File: config.mk
export PLATFORM = ihp-sg13g2
export DESIGN_NAME = exec_mem_stage_flat
export DESIGN_NICKNAME = d
export VERILOG_FILES = /design/src/rtl/exec_mem_stage_pkg.sv /design/src/rtl/exec_mem_stage_if.sv /design/src/rtl/exec_mem_stage_apb_master_fsm.sv /design/src/rtl/exec_mem_stage.sv /design/src/flat_wrapper.sv
export SDC_FILE = /design/constraint.sdc
export NUM_CORES = 1
export LEC_CHECK = 0
export BUFFER_PORTS_ARGS = -buffer_cell sg13g2_buf_2
export CORE_AREA = 20 20 188 191
export CTS_CLUSTER_DIAMETER = 100
export DETAILED_ROUTE_END_ITERATION = 16
export DIE_AREA = 0 0 208 211
export PLACE_DENSITY = 0.82
export RECOVER_POWER = 50
export SYNTH_ARGS = -nofsm -noshare
export SYNTH_HDL_FRONTEND = slang
export SYNTH_SLANG_ARGS = --single-unit
File: constraint.sdc
create_clock -name clk -period 3.24 [get_ports clk]
set_input_delay 0.324 -clock clk [delete_from_list [all_inputs] [get_ports clk]]
set_output_delay 0.324 -clock clk [all_outputs]
set_load 0.05 [all_outputs]
File: src/rtl/exec_mem_stage_pkg.sv
// Shared types and default widths for the NanoQuarter execute/memory stage.
package exec_mem_stage_pkg;

    typedef enum logic [1:0] {
        ST_IDLE   = 2'd0,
        ST_SETUP  = 2'd1,
        ST_ACCESS = 2'd2,
        ST_DONE   = 2'd3
    } state_e;

    localparam int DEF_DW      = 16;
    localparam int DEF_AW      = 6;
    localparam int DEF_PCW     = 32;
    localparam int DEF_BOFFW   = 5;
    localparam int DEF_JTW     = 8;
    localparam int DEF_TIMEOUT = 15;

endpackage

File: src/rtl/exec_mem_stage_if.sv
// Pipeline handshake, result and APB bus signals of the execute/memory stage.
interface exec_mem_stage_if import exec_mem_stage_pkg::*; #(
    parameter int DW    = DEF_DW,
    parameter int AW    = DEF_AW,
    parameter int PCW   = DEF_PCW,
    parameter int BOFFW = DEF_BOFFW,
    parameter int JTW   = DEF_JTW
);
    logic             in_valid;
    logic             in_ready;
    logic             stall;
    logic [DW-1:0]    alu_in;
    logic [DW-1:0]    reg1_in;
    logic [DW-1:0]    reg2_in;
    logic [AW-1:0]    memaddr_in;
    logic [BOFFW-1:0] boffset_in;
    logic [JTW-1:0]   jtarget_in;
    logic             bne_in;
    logic             jmp_in;
    logic             jr_in;
    logic             memread_in;
    logic             memwrite_in;
    logic [PCW-1:0]   pc_in;
    logic             out_valid;
    logic [DW-1:0]    wb_data;
    logic [PCW-1:0]   pc_out;
    logic             mem_err;
    logic [AW-1:0]    paddr;
    logic             pwrite;
    logic             psel;
    logic             penable;
    logic [DW-1:0]    pwdata;
    logic [DW-1:0]    prdata;
    logic             pready;
    logic             pslverr;

    modport master (
        input  in_valid, alu_in, reg1_in, reg2_in, memaddr_in, boffset_in, jtarget_in,
               bne_in, jmp_in, jr_in, memread_in, memwrite_in, pc_in,
               prdata, pready, pslverr,
        output in_ready, stall, out_valid, wb_data, pc_out, mem_err,
               paddr, pwrite, psel, penable, pwdata
    );

    modport slave (
        output in_valid, alu_in, reg1_in, reg2_in, memaddr_in, boffset_in, jtarget_in,
               bne_in, jmp_in, jr_in, memread_in, memwrite_in, pc_in,
               prdata, pready, pslverr,
        input  in_ready, stall, out_valid, wb_data, pc_out, mem_err,
               paddr, pwrite, psel, penable, pwdata
    );

endinterface

File: src/rtl/exec_mem_stage_apb_master_fsm.sv
// Stage sequencer: accepts instructions, runs the APB SETUP/ACCESS phases with
// a timeout down-counter, and reports completion with read data and error.
//
//   state  | meaning
//   IDLE   | ready for a new instruction
//   SETUP  | APB setup phase (psel=1, penable=0)
//   ACCESS | APB access phase, waiting for pready or timeout
//   DONE   | result strobe cycle, no accept
module apb_master_fsm import exec_mem_stage_pkg::*; #(
    parameter int DW      = DEF_DW,
    parameter int AW      = DEF_AW,
    parameter int TIMEOUT = DEF_TIMEOUT
) (
    input  logic          clk,
    input  logic          rst,
    input  logic          valid_i,
    input  logic          mem_i,
    input  logic          write_i,
    input  logic [AW-1:0] addr_i,
    input  logic [DW-1:0] wdata_i,
    input  logic [DW-1:0] prdata_i,
    input  logic          pready_i,
    input  logic          pslverr_i,
    output state_e        state_o,
    output logic          accept_o,
    output logic          done_o,
    output logic [DW-1:0] rdata_o,
    output logic          err_o,
    output logic          psel_o,
    output logic          penable_o,
    output logic          pwrite_o,
    output logic [AW-1:0] paddr_o,
    output logic [DW-1:0] pwdata_o
);
    localparam int CW = (TIMEOUT < 2) ? 1 : $clog2(TIMEOUT + 1);

    state_e        state_q, state_d;
    logic [CW-1:0] cnt_q, cnt_d;
    logic          psel_q, psel_d;
    logic          penable_q, penable_d;
    logic          pwrite_q, pwrite_d;
    logic [AW-1:0] paddr_q, paddr_d;
    logic [DW-1:0] pwdata_q, pwdata_d;

    // APB strobes are flops on the async reset so a reset drops them at once.
    always_ff @(posedge clk or posedge rst) begin
        if (rst) begin
            state_q   <= ST_IDLE;
            cnt_q     <= '0;
            psel_q    <= 1'b0;
            penable_q <= 1'b0;
            pwrite_q  <= 1'b0;
            paddr_q   <= '0;
            pwdata_q  <= '0;
        end else begin
            state_q   <= state_d;
            cnt_q     <= cnt_d;
            psel_q    <= psel_d;
            penable_q <= penable_d;
            pwrite_q  <= pwrite_d;
            paddr_q   <= paddr_d;
            pwdata_q  <= pwdata_d;
        end
    end

    always_comb begin
        state_d   = state_q;
        cnt_d     = cnt_q;
        psel_d    = psel_q;
        penable_d = penable_q;
        pwrite_d  = pwrite_q;
        paddr_d   = paddr_q;
        pwdata_d  = pwdata_q;
        accept_o  = 1'b0;
        done_o    = 1'b0;
        rdata_o   = '0;
        err_o     = 1'b0;
        unique case (state_q)
            ST_IDLE: begin
                if (valid_i) begin
                    accept_o = 1'b1;
                    if (mem_i) begin
                        state_d  = ST_SETUP;
                        psel_d   = 1'b1;
                        paddr_d  = addr_i;
                        pwrite_d = write_i;
                        pwdata_d = wdata_i;
                    end else begin
                        state_d = ST_DONE;
                    end
                end
            end
            ST_SETUP: begin
                state_d   = ST_ACCESS;
                penable_d = 1'b1;
                cnt_d     = CW'(TIMEOUT - 1);
            end
            ST_ACCESS: begin
                // Terminal count is checked after pready, so a response in the last allowed cycle still succeeds.
                if (pready_i || (cnt_q == '0)) begin
                    state_d   = ST_DONE;
                    psel_d    = 1'b0;
                    penable_d = 1'b0;
                    done_o    = 1'b1;
                    err_o     = pready_i ? pslverr_i : 1'b1;
                    rdata_o   = (pready_i && !pslverr_i && !pwrite_q) ? prdata_i : '0;
                end else begin
                    cnt_d = cnt_q - CW'(1);
                end
            end
            ST_DONE: state_d = ST_IDLE;
            default: state_d = ST_IDLE;
        endcase
    end

    assign state_o   = state_q;
    assign psel_o    = psel_q;
    assign penable_o = penable_q;
    assign pwrite_o  = pwrite_q;
    assign paddr_o   = paddr_q;
    assign pwdata_o  = pwdata_q;

endmodule

File: src/rtl/exec_mem_stage.sv
// NanoQuarter execute/memory stage: next-PC resolution, APB load/store and
// registered write-back result with a valid/ready front end.
module exec_mem_stage import exec_mem_stage_pkg::*; #(
    parameter int DW      = DEF_DW,
    parameter int AW      = DEF_AW,
    parameter int PCW     = DEF_PCW,
    parameter int BOFFW   = DEF_BOFFW,
    parameter int JTW     = DEF_JTW,
    parameter int TIMEOUT = DEF_TIMEOUT
) (
    input logic              clk,
    input logic              rst,
    exec_mem_stage_if.master bus
);
    state_e         state;
    logic           accept, mem_done, acc_err, is_mem;
    logic [DW-1:0]  acc_rdata;
    logic [PCW-1:0] pc_seq, pc_next;
    logic [PCW-1:0] pc_lat_q, pc_q, pc_d;
    logic [DW-1:0]  alu_lat_q, wb_q, wb_d;
    logic           load_lat_q, err_q, err_d;

    assign is_mem = bus.memread_in | bus.memwrite_in;

    always_comb begin
        pc_seq  = bus.pc_in + PCW'(1);
        pc_next = pc_seq;
        if (bus.jmp_in)
            pc_next = bus.jr_in ? PCW'(bus.reg1_in) : PCW'(bus.jtarget_in);
        else if (bus.bne_in && (bus.reg1_in != bus.reg2_in))
            pc_next = pc_seq + PCW'($signed(bus.boffset_in));
    end

    // Non-memory ops finish on the accept edge; memory ops use the latched copy.
    always_comb begin
        wb_d  = wb_q;
        pc_d  = pc_q;
        err_d = err_q;
        if (accept && !is_mem) begin
            wb_d  = bus.alu_in;
            pc_d  = pc_next;
            err_d = 1'b0;
        end else if (mem_done) begin
            wb_d  = load_lat_q ? acc_rdata : alu_lat_q;
            pc_d  = pc_lat_q;
            err_d = acc_err;
        end
    end

    always_ff @(posedge clk or posedge rst) begin
        if (rst) begin
            pc_lat_q   <= '0;
            alu_lat_q  <= '0;
            load_lat_q <= 1'b0;
            wb_q       <= '0;
            pc_q       <= '0;
            err_q      <= 1'b0;
        end else begin
            if (accept) begin
                pc_lat_q   <= pc_next;
                alu_lat_q  <= bus.alu_in;
                load_lat_q <= bus.memread_in;
            end
            wb_q  <= wb_d;
            pc_q  <= pc_d;
            err_q <= err_d;
        end
    end

    apb_master_fsm #(.DW(DW), .AW(AW), .TIMEOUT(TIMEOUT)) u_fsm (
        .clk       (clk),
        .rst       (rst),
        .valid_i   (bus.in_valid),
        .mem_i     (is_mem),
        .write_i   (bus.memwrite_in & ~bus.memread_in),
        .addr_i    (bus.memaddr_in),
        .wdata_i   (bus.reg2_in),
        .prdata_i  (bus.prdata),
        .pready_i  (bus.pready),
        .pslverr_i (bus.pslverr),
        .state_o   (state),
        .accept_o  (accept),
        .done_o    (mem_done),
        .rdata_o   (acc_rdata),
        .err_o     (acc_err),
        .psel_o    (bus.psel),
        .penable_o (bus.penable),
        .pwrite_o  (bus.pwrite),
        .paddr_o   (bus.paddr),
        .pwdata_o  (bus.pwdata)
    );

    assign bus.in_ready  = (state == ST_IDLE);
    assign bus.stall     = (state != ST_IDLE);
    assign bus.out_valid = (state == ST_DONE);
    assign bus.wb_data   = wb_q;
    assign bus.pc_out    = pc_q;
    assign bus.mem_err   = err_q;

endmodule

File: src/flat_wrapper.sv
// flat-port wrapper written by rule: the top's interface ports become plain ports
module exec_mem_stage_flat import exec_mem_stage_pkg::*;
#(
    parameter int DW      = DEF_DW,
    parameter int AW      = DEF_AW,
    parameter int PCW     = DEF_PCW,
    parameter int BOFFW   = DEF_BOFFW,
    parameter int JTW     = DEF_JTW,
    parameter int TIMEOUT = DEF_TIMEOUT
)
  (clk, rst, bus_in_valid, bus_alu_in, bus_reg1_in, bus_reg2_in, bus_memaddr_in, bus_boffset_in, bus_jtarget_in, bus_bne_in, bus_jmp_in, bus_jr_in, bus_memread_in, bus_memwrite_in, bus_pc_in, bus_prdata, bus_pready, bus_pslverr, bus_in_ready, bus_stall, bus_out_valid, bus_wb_data, bus_pc_out, bus_mem_err, bus_paddr, bus_pwrite, bus_psel, bus_penable, bus_pwdata);
  exec_mem_stage_if #(.DW(DW), .AW(AW), .PCW(PCW), .BOFFW(BOFFW), .JTW(JTW)) bus_i ();
  input logic clk;
  input logic rst;
  input wire logic [$bits(bus_i.in_valid)-1:0] bus_in_valid;
  input wire logic [$bits(bus_i.alu_in)-1:0] bus_alu_in;
  input wire logic [$bits(bus_i.reg1_in)-1:0] bus_reg1_in;
  input wire logic [$bits(bus_i.reg2_in)-1:0] bus_reg2_in;
  input wire logic [$bits(bus_i.memaddr_in)-1:0] bus_memaddr_in;
  input wire logic [$bits(bus_i.boffset_in)-1:0] bus_boffset_in;
  input wire logic [$bits(bus_i.jtarget_in)-1:0] bus_jtarget_in;
  input wire logic [$bits(bus_i.bne_in)-1:0] bus_bne_in;
  input wire logic [$bits(bus_i.jmp_in)-1:0] bus_jmp_in;
  input wire logic [$bits(bus_i.jr_in)-1:0] bus_jr_in;
  input wire logic [$bits(bus_i.memread_in)-1:0] bus_memread_in;
  input wire logic [$bits(bus_i.memwrite_in)-1:0] bus_memwrite_in;
  input wire logic [$bits(bus_i.pc_in)-1:0] bus_pc_in;
  input wire logic [$bits(bus_i.prdata)-1:0] bus_prdata;
  input wire logic [$bits(bus_i.pready)-1:0] bus_pready;
  input wire logic [$bits(bus_i.pslverr)-1:0] bus_pslverr;
  output wire logic [$bits(bus_i.in_ready)-1:0] bus_in_ready;
  output wire logic [$bits(bus_i.stall)-1:0] bus_stall;
  output wire logic [$bits(bus_i.out_valid)-1:0] bus_out_valid;
  output wire logic [$bits(bus_i.wb_data)-1:0] bus_wb_data;
  output wire logic [$bits(bus_i.pc_out)-1:0] bus_pc_out;
  output wire logic [$bits(bus_i.mem_err)-1:0] bus_mem_err;
  output wire logic [$bits(bus_i.paddr)-1:0] bus_paddr;
  output wire logic [$bits(bus_i.pwrite)-1:0] bus_pwrite;
  output wire logic [$bits(bus_i.psel)-1:0] bus_psel;
  output wire logic [$bits(bus_i.penable)-1:0] bus_penable;
  output wire logic [$bits(bus_i.pwdata)-1:0] bus_pwdata;
  assign bus_i.in_valid = bus_in_valid;
  assign bus_i.alu_in = bus_alu_in;
  assign bus_i.reg1_in = bus_reg1_in;
  assign bus_i.reg2_in = bus_reg2_in;
  assign bus_i.memaddr_in = bus_memaddr_in;
  assign bus_i.boffset_in = bus_boffset_in;
  assign bus_i.jtarget_in = bus_jtarget_in;
  assign bus_i.bne_in = bus_bne_in;
  assign bus_i.jmp_in = bus_jmp_in;
  assign bus_i.jr_in = bus_jr_in;
  assign bus_i.memread_in = bus_memread_in;
  assign bus_i.memwrite_in = bus_memwrite_in;
  assign bus_i.pc_in = bus_pc_in;
  assign bus_i.prdata = bus_prdata;
  assign bus_i.pready = bus_pready;
  assign bus_i.pslverr = bus_pslverr;
  assign bus_in_ready = bus_i.in_ready;
  assign bus_stall = bus_i.stall;
  assign bus_out_valid = bus_i.out_valid;
  assign bus_wb_data = bus_i.wb_data;
  assign bus_pc_out = bus_i.pc_out;
  assign bus_mem_err = bus_i.mem_err;
  assign bus_paddr = bus_i.paddr;
  assign bus_pwrite = bus_i.pwrite;
  assign bus_psel = bus_i.psel;
  assign bus_penable = bus_i.penable;
  assign bus_pwdata = bus_i.pwdata;
  exec_mem_stage #(.DW(DW), .AW(AW), .PCW(PCW), .BOFFW(BOFFW), .JTW(JTW), .TIMEOUT(TIMEOUT)) u_core (.clk(clk), .rst(rst), .bus(bus_i));
endmodule
==> metrics.cfg, run 1 <==
[setup_path]
crit_required_ns=3.46
endpoint_kind=flop
rr_endpoint=u_core.bus.pc_out[26]
path_class=in2reg
critPathLaunch=bus_pc_in[3]
arrival_ns=2.73
crit_path_cell_trace=buf_2 > nand4_1 > nor4_2 > mux2_1 > a21o_1 > and3_1 > o21ai_1 > a22oi_1 > a221oi_1 > or4_1 > nand4_1
critPathMaxFanout=8
cpPeakStageDelay_ns=0.40
critical_path.slowest_cell=nor4_2
crit_path_start_kind=input port
rr_startpoint=u_core.u_fsm.state_o[1]
r2r.worst_path.cells=11
r2r_slack_ns=1.10
cp_common_cell=nand4_1

[finish]
layout-drive-gt1-share=0.144
diodes=0
layout_commonest_cell=buf_1
fin_area_um2=18800
area_growth_pct=18.9
mostFrequentLayoutCells=buf_1, dfrbpq_1, buf_2, nand2_1, o21ai_1
layout.nets=1431

[clock_tree]
clk_pin_slew_ns=0.02
post-cts-setup-buffers=0
cts.sinks=129
cts_buffers=49
cts-resized-gates=0
clk_latency_ns=0.37
h-tree-depth=5
clock_path_buffers=3
cts_tree=built
clockRootBuffer=buf_8
cts-hold-fix-buffers=0

[synthesis]
synth_top_area_cell=dfrbpq_1
synth_cell_types=36
synth_top_area_frac=0.399
ys.flop_type=dfrbpq_1
syn_inst=1052
ys_seq_elements=129
syn_avg_cell_area_um2=15.1
syn-cell-area_um2=15800
yosysWarnings=1
synth_fp_nets=1177
ys_seq_area_frac=0.399
yosys-top-cells-area=dfrbpq_1, mux2_1, o21ai_1, nand2_1, nand3_1

[timing]
slew_viol_final=0
hold_violations=0
drv_fanout=1
final.setup.tns_ns=0
grt_setup_unrepaired=no
layout_min_cycle_time_ns=2.51
setup_viol=0
fin_skew_ns=0.0116
worst_pin_slew_ns=0.436
relSlewSlack=0.826
finalCritPeriodShare=0.776
fmax_mhz=398

[floorplanning]
tapCellCount=0
boundaryPins=202
die_area_um2=43900
die_h_um=211
core-area_um2=27900
die_x_um=208
rows=44
start_util=0.569

[pwr]
switching_power_mw=2.32
seq_power_share=0.446
clockPowerShare=0.268
total_power_mw=7.65
p_comb_frac=0.286
vdd_drop_max_v=0.0117
internal_power_mw=5.33
switching_share=0.303
power_density_nw_per_um2=406
power_leakage_nw=687

[status]
violations=fanout limit
status=finished with violations

[place]
placed_area_um2=17500
dp_hpwl_um=31000
place.gp.congestion=0.518
portBuffers=201

[detailed_routing]
drc=0
vias=8863
firstDrtPassIters=5
via_per_inst=6.79
ant_nets=0
wl_per_cell_um=29.5
finalWirelength_um=38500
dr.first_iter.drc_count=657

[min_path]
hold_start=bus_alu_in[8]
hold_depth=3
min_path_type=in2reg
hold_end=u_core.bus.wb_data[8]

[job]
drv_cap=0

[global_routing]
grt_pass1_vias=8620
grt_usage=0.116
antenna_found_initial=0
grt_pass1_wl_um=59300
grt_max_degree=17
gr-total-overflow=0

## cell usage after synthesis, drive strengths merged (23+ instances only)
library cell,n
inv,36
o21ai,96
nand4,32
nor3,23
mux2,62
xnor2,31
a21oi,44
buf,101
and2,39
a221oi,24
nand3,65
a22oi,53
nor2,67
dfrbpq,129
xor2,34
nand2,112
## area by class of cell
type	instances	area [µm²]
clock buffer	49	1500
clock inverter	1	5.44
fill	1370	9030
inverter	36	196
multi-input combinational	786	8370
sequential	129	6320
timing repair buffer	304	2440
## worst max-delay path by stage
| stage | to | slack, ns | depth (start not counted) |
|---|---|---|---|
| global route | u_core.bus.pc_out[28] | 0.50 | 11 |
| global placement | u_core.pc_lat_q[31] | 0.56 | 11 |
| detailed placement | u_core.bus.pc_out[28] | 0.42 | 11 |
| finish | u_core.bus.pc_out[28] | 0.73 | 11 |
| floorplan | u_core.alu_lat_q[0] | 0.50 | 1 |
| CTS | u_core.bus.pc_out[28] | 0.77 | 11 |
## stage by stage
stage                     utilization  instances  worst slack, ns  hold slack (ns)
after CTS                       0.681       1305            0.768            0.114
final                           0.676       1305            0.727            0.133
after global routing            0.676       1305            0.500            0.110
after global placement          0.627       1255            0.563            0.272
after floorplan                     -       1052            0.502            0.264
after detailed placement        0.627       1255            0.417            0.279
## layer usage
metal,wire length (µm),vias up,track usage
Metal2,20100,4155,0.304
Metal1,-,4357,-
Metal4,1930,4,0.00150
Metal3,16400,347,0.172
Metal5,16,-,0
## registers in the layout (all words and copies together) (netlist names), 2 cells and up
register,flops
u_core.bus.pc_out,32
u_core.pc_lat_q,32
u_core.alu_lat_q,16
u_core.bus.wb_data,16
u_core.u_fsm.pwdata_o,16
u_core.u_fsm.paddr_o,6
u_core.u_fsm.cnt_q,4
u_core.u_fsm.state_o,2
## power groups by stage
stage	Clock, mW	Combinational, mW	Sequential, mW
6_report	2.05	2.19	3.41
3_5_place_dp	0	2.26	3.43
5_1_grt	2.13	2.35	3.47
4_1_cts	2.05	2.28	3.42
3_3_place_gp	0	2.23	3.40
2_1_floorplan	0	0.951	4.03
## critical path, delay by kind of cell
kind	cells	cell delay, ns
compound gates	4	0.87
mux	1	0.30
buf+inv	1	0.10
simple gates	5	1.14
## cells by family after synthesis
logic type,Yosys count,share of synthesized area
AOI/OAI and AO/OA,231,0.150
and+or+nand+nor,428,0.247
buffers and inverters,137,0.0728
muxes,62,0.0712
xor gates and xnor gates,65,0.0596
DFF,129,0.399
(Power assumes the default switching activity.)
==> run 2, diff against run 1 <==
--- a/config.mk
+++ b/config.mk
@@ -6,11 +6,11 @@
 export NUM_CORES = 1
 export LEC_CHECK = 0
 export BUFFER_PORTS_ARGS = -buffer_cell sg13g2_buf_2
-export CORE_AREA = 20 20 188 191
+export CORE_AREA = 20 20 198 201
 export CTS_CLUSTER_DIAMETER = 100
 export DETAILED_ROUTE_END_ITERATION = 16
-export DIE_AREA = 0 0 208 211
-export PLACE_DENSITY = 0.82
+export DIE_AREA = 0 0 218 221
+export PLACE_DENSITY = 0.78
 export RECOVER_POWER = 50
 export SYNTH_ARGS = -nofsm -noshare
 export SYNTH_HDL_FRONTEND = slang
==> constraint.sdc (replaced) <==
create_clock -name clk -period 2.14 [get_ports clk]
set_input_delay 0.214 -clock clk [delete_from_list [all_inputs] [get_ports clk]]
set_output_delay 0.214 -clock clk [all_outputs]
set_load 0.05 [all_outputs]
==> metrics.cfg, run 2 (synthesis results as in run 1) <==
[floorplanning]
die_h_um=221  ; +4.7%
die_x_um=218  ; +4.8%
boundaryPins=202  ; unchanged
rows=47  ; +6.8%
tapCellCount=0  ; unchanged
die_area_um2=48200  ; +9.8%
core-area_um2=31600  ; +13%
start_util=0.502  ; -0.0665

[min_path]
hold_start=bus_alu_in[5]
hold_depth=3  ; unchanged
min_path_type=in2reg
hold_end=u_core.bus.wb_data[5]

[finish]
register_area_um2=6320  ; unchanged
mostFrequentLayoutCells=buf_1, buf_2, dfrbpq_1, nand2_1, o21ai_1
layout_commonest_cell=buf_1
final_util=0.621  ; -0.0549
layout-drive-gt1-share=0.174  ; +0.0304
fin_area_um2=19600  ; +4.1%
multi_input_area_um2=8370  ; unchanged
fin_cells=1393  ; +6.7%
area_growth_pct=23.7
layout.nets=1519  ; +6.1%
fill_cells=1692  ; +24%
diodes=0  ; unchanged

[setup_path]
r2r_slack_ns=0.40  ; -0.70 ns
endpoint_kind=flop
rr_startpoint=u_core.u_fsm.cnt_q[1]
path_class=in2reg
crit_required_ns=2.37  ; -1.09 ns
rr_endpoint=u_core.bus.pc_out[6]
critPathMaxFanout=6  ; -2
arrival_ns=2.07  ; -0.66 ns
crit_path_start_kind=input port
r2r.worst_path.cells=9  ; -2

[pwr]
power_leakage_nw=866  ; +26%
total_power_mw=11.7  ; +53%
power_density_nw_per_um2=598  ; +47%
vdd_drop_max_v=0.00810  ; -31%

[detailed_routing]
wl_per_cell_um=28.7  ; -2.5%
via_per_inst=6.50  ; -4.4%
dr.first_iter.drc_count=508  ; -23%
ant_nets=0  ; unchanged
vias=9049  ; +2.1%
firstDrtPassIters=4  ; -1
finalWirelength_um=40000  ; +4.1%
drc=0  ; unchanged

[global_routing]
gr-total-overflow=0  ; unchanged
grt_usage=0.109  ; -0.00714
grt_pass1_wl_um=61300  ; +3.2%
grt_pass1_vias=8973  ; +4.1%
grt_max_degree=17  ; unchanged
antenna_found_initial=0  ; unchanged

[timing]
relSlewSlack=0.849  ; +0.0224
fmax_mhz=544
finalCritPeriodShare=0.858
worst_pin_slew_ns=0.380  ; -0.0562 ns
slew_viol_final=0  ; unchanged
grt_setup_unrepaired=no
fin_skew_ns=0.00657  ; -0.00506 ns
fin_ws_ns=0.303  ; -0.424 ns
layout_min_cycle_time_ns=1.84
setup_viol=0  ; unchanged
hold_violations=0  ; unchanged
drv_fanout=1  ; unchanged

[clock_tree]
cts.sinks=129  ; unchanged
clock_path_buffers=3  ; unchanged
post-cts-setup-buffers=0  ; unchanged
h-tree-depth=5  ; unchanged
clk_pin_slew_ns=0.02  ; about the same
cts_tree=built
cts_buffers=49  ; unchanged
clk_latency_ns=0.36  ; about the same
cts-resized-gates=0  ; unchanged
clockRootBuffer=buf_8

[place]
dp_hpwl_um=32800  ; +5.7%
placed_area_um2=18200  ; +4.0%
place_ws_ns=-0.0393  ; -0.456 ns
place.gp.congestion=0.538  ; +3.7%
dp_cells=1342  ; +6.9%
portBuffers=201  ; unchanged

[job]
drv_cap=0  ; unchanged

[status]
violations=fanout limit
status=finished with violations

run 2: critical path, cell delays in order:
cell      delay, ns
buf_2          0.06
nand4_1        0.12
buf_4          0.12
nor4_2         0.19
buf_1          0.16
a21oi_1        0.10
nand3b_1       0.09
a221oi_1       0.11
buf_1          0.10
o21ai_1        0.20
buf_1          0.13
a21oi_1        0.06
o21ai_1        0.11
xor2_1         0.20
o21ai_1        0.11
run 2: power breakdown:
| part | total (mW) | switching, mW | internal (mW) |
|---|---|---|---|
| Sequential | 5.18 | 0.378 | 4.80 |
| Clock | 3.12 | 0.904 | 2.21 |
| Combinational | 3.42 | 2.27 | 1.15 |
| Total | 11.7 | 3.55 | 8.16 |
run 2: what timing repair did:
| item | in CTS | in global routing |
|---|---|---|
| hold buffers | 1 | 0 |
| setup endpoints to repair | 0 | 0 |
| endpoints found under the hold margin | 1 | 0 |
run 2: layer usage:
metal,track usage,wire (µm),vias up
Metal1,-,-,4532
Metal2,0.288,21100,4197
Metal3,0.161,17000,317
Metal4,0.00325,1930,3
Metal5,0,36,-
run 2: through the flow:
stage / hold slack [ns] / setup TNS [ns]
finish: 0.0358 / 0
global placement: 0.272 / 0
CTS: 0.0167 / 0
detailed placement: 0.277 / -0.110
global route: 0.00900 / 0
floorplan: 0.264 / 0
run 2: cell type report:
class | instances | area share
multi-input cells | 786 | 0.427
flip-flops and latches | 129 | 0.322
repair buffers | 392 | 0.163
clock buffers | 49 | 0.0767
inverters | 36 | 0.0100
clock inverters | 1 | 0.000278
run 2: worst max path at each step:
| stage | from | to | depth (start not counted) |
|---|---|---|---|
| after detailed placement | bus_pc_in[3] | u_core.pc_lat_q[30] | 14 |
| final | bus_pc_in[3] | u_core.bus.pc_out[23] | 15 |
| after global placement | bus_pc_in[3] | u_core.bus.pc_out[23] | 13 |
| after CTS | bus_pc_in[3] | u_core.bus.pc_out[31] | 13 |
| after global routing | bus_pc_in[0] | u_core.bus.pc_out[23] | 14 |
| after floorplan | bus_pc_in[3] | u_core.bus.pc_out[28] | 13 |
==> run 3, diff against run 2 <==
--- a/config.mk
+++ b/config.mk
@@ -6,11 +6,11 @@
 export NUM_CORES = 1
 export LEC_CHECK = 0
 export BUFFER_PORTS_ARGS = -buffer_cell sg13g2_buf_2
-export CORE_AREA = 20 20 198 201
+export CORE_AREA = 20 20 234 237
 export CTS_CLUSTER_DIAMETER = 100
 export DETAILED_ROUTE_END_ITERATION = 16
-export DIE_AREA = 0 0 218 221
-export PLACE_DENSITY = 0.78
+export DIE_AREA = 0 0 254 257
+export PLACE_DENSITY = 0.57
 export RECOVER_POWER = 50
 export SYNTH_ARGS = -nofsm -noshare
 export SYNTH_HDL_FRONTEND = slang
==> metrics.cfg, run 3 (synthesis results as in run 1) <==
[status]
status=finished with violations
violations=fanout limit

[finish]
fill_cells=2831  ; +67%
layout-drive-gt1-share=0.175  ; +0.000539
final_util=0.440  ; -0.182
fin_cells=1423  ; +2.2%
layout.nets=1549  ; +2.0%
diodes=0  ; unchanged
fin_area_um2=19900  ; +1.4%
mostFrequentLayoutCells=buf_1, buf_2, dfrbpq_1, nand2_1, o21ai_1
layout_commonest_cell=buf_1
multi_input_area_um2=8380  ; +0.13%
register_area_um2=6320  ; unchanged
area_growth_pct=25.5

[clock_tree]
post-cts-setup-buffers=0  ; unchanged
clock_path_buffers=3  ; unchanged
clk_latency_ns=0.37  ; about the same
cts_buffers=49  ; unchanged
cts_tree=built
clockRootBuffer=buf_8
cts.sinks=129  ; unchanged
clk_pin_slew_ns=0.02  ; about the same
h-tree-depth=5  ; unchanged

[floorplanning]
tapCellCount=0  ; unchanged
rows=56  ; +19%
die_h_um=257  ; +16%
boundaryPins=202  ; unchanged
die_area_um2=65300  ; +35%
core-area_um2=45200  ; +43%
die_x_um=254  ; +17%
start_util=0.350  ; -0.152

[place]
place.gp.congestion=0.536  ; -0.28%
portBuffers=201  ; unchanged
placed_area_um2=18400  ; +1.2%
dp_cells=1369  ; +2.0%
dp_hpwl_um=35200  ; +7.4%
place_ws_ns=-0.144  ; -0.104 ns

[timing]
fin_skew_ns=0.00643  ; -0.000144 ns
finalCritPeriodShare=0.892  ; +0.0332
hold_violations=0  ; unchanged
worst_pin_slew_ns=0.393  ; +0.0127 ns
holdWs_ns=0.0302  ; -0.00562 ns
fmax_mhz=524  ; -3.7%
fin_ws_ns=0.232  ; -0.0712 ns
layout_min_cycle_time_ns=1.91  ; +0.0712 ns
setup_viol=0  ; unchanged
grt_setup_unrepaired=no
slew_viol_final=0  ; unchanged
relSlewSlack=0.843  ; -0.00509
drv_fanout=1  ; unchanged

[setup_path]
arrival_ns=2.13  ; +0.06 ns
rr_endpoint=u_core.bus.pc_out[8]
critPathTopFamily=simple AND/OR/NAND/NOR gates
r2r.worst_path.cells=10  ; +1
critical_path_depth=13  ; -2
r2r_slack_ns=0.37  ; -0.03 ns
crit_required_ns=2.37  ; about the same
path_class=in2reg
worst-path-buf-inv=3  ; -2
rr_startpoint=u_core.u_fsm.state_o[0]
crit_path_start_kind=input port
critPathMaxFanout=7  ; +1
endpoint_kind=flop
crit_path_cell_trace=buf_2 > and4_1 > nand4_1 > mux2_1 > nor3_2 > a221oi_1 > nand3b_1 > buf_1 > a21oi_1 > buf_1 > a221oi_1 > o21ai_1 > nand4_1
critical_path.slowest_cell=nor3_2
cpPeakStageDelay_ns=0.24  ; +0.04 ns
critPathLaunch=bus_pc_in[2]

[global_routing]
gr-total-overflow=0  ; unchanged
grt_usage=0.0857  ; -0.0234
use_metal2=0.208  ; -0.0798
antenna_found_initial=0  ; unchanged
grt_busiest_layer=Metal2
grtUsagemetal3=0.141  ; -0.0191
grt_pass1_wl_um=64500  ; +5.4%
grt_pass1_vias=9311  ; +3.8%
metal4_usage=0  ; -0.00325
grt_max_degree=17  ; unchanged

[detailed_routing]
via_per_inst=6.19  ; -4.8%
ant_nets=0  ; unchanged
wl_per_cell_um=29.7  ; +3.4%
finalWirelength_um=42300  ; +5.7%
drc=0  ; unchanged
firstDrtPassIters=5  ; +1
vias=8803  ; -2.7%
dr.first_iter.drc_count=481  ; -5.3%

[min_path]
hold_end=u_core.bus.wb_data[8]
hold_start=bus_alu_in[8]
min_path_type=in2reg
hold_depth=3  ; unchanged

[job]
drv_cap=0  ; unchanged

[pwr]
vdd_drop_max_v=0.0127  ; +57%
power_density_nw_per_um2=588  ; -1.7%
power_leakage_nw=1690  ; +95%

[run 3: changes by cell type in the layout (fill, tap and decap cells not counted)]
cell,before,now
buf_1,208,230
buf_8,33,34
buf_2,180,184
dlygate4sd3_1,1,4
nor4_2,3,4
nor4_1,13,12
[run 3: worst max path at each step]
stage,end
finish,u_core.bus.pc_out[29]
global route,u_core.bus.pc_out[30]
CTS,u_core.bus.pc_out[29]
detailed placement,u_core.bus.pc_out[29]
global placement,u_core.bus.pc_out[30]
floorplan,u_core.bus.pc_out[28]
[run 3: stage by stage]
step | power, mW | setup TNS (ns)
3_5_place_dp | 8.70 | -1.81
2_1_floorplan | 7.53 | 0
3_3_place_gp | 8.66 | -0.415
5_1_grt | 12.2 | 0
4_1_cts | 11.8 | 0
6_report | 11.7 | 0
[run 3: layout make-up]
type | instances | area share
inverters | 36 | 0.00986
clock buffers | 49 | 0.0757
clock inverters | 1 | 0.000274
multi-input cells | 786 | 0.422
repair buffers | 422 | 0.175
flip-flops and latches | 129 | 0.318
[run 3: where the power goes]
group          switching (mW)  internal [mW]  total [mW]
combinational            2.26           1.16        3.42
clock                   0.902           2.21        3.12
sequential              0.355           4.80        5.16
[run 3: worst reg2reg max path, stage by stage (launching register included)]
cell	delay [ns]
dfrbpq_1	0.21
inv_1	0.06
nand2_1	0.05
inv_1	0.07
and2_1	0.21
and2_1	0.24
nor2_1	0.29
buf_1	0.19
buf_1	0.19
a22oi_1	0.09
o21ai_1	0.05
[run 3: routing by layer]
layer / routed length [µm] / vias up
Metal5: 0 / -
Metal3: 19700 / 150
Metal4: 821 / 0
Metal1: - / 4578
Metal2: 21800 / 4075
[run 3: repair_timing]
item                                   4_1_cts  5_1_grt
setup endpoints to repair                    0        1
hold buffers                                 4        0
endpoints found under the hold margin        4        0
gates resized for setup                      0        1
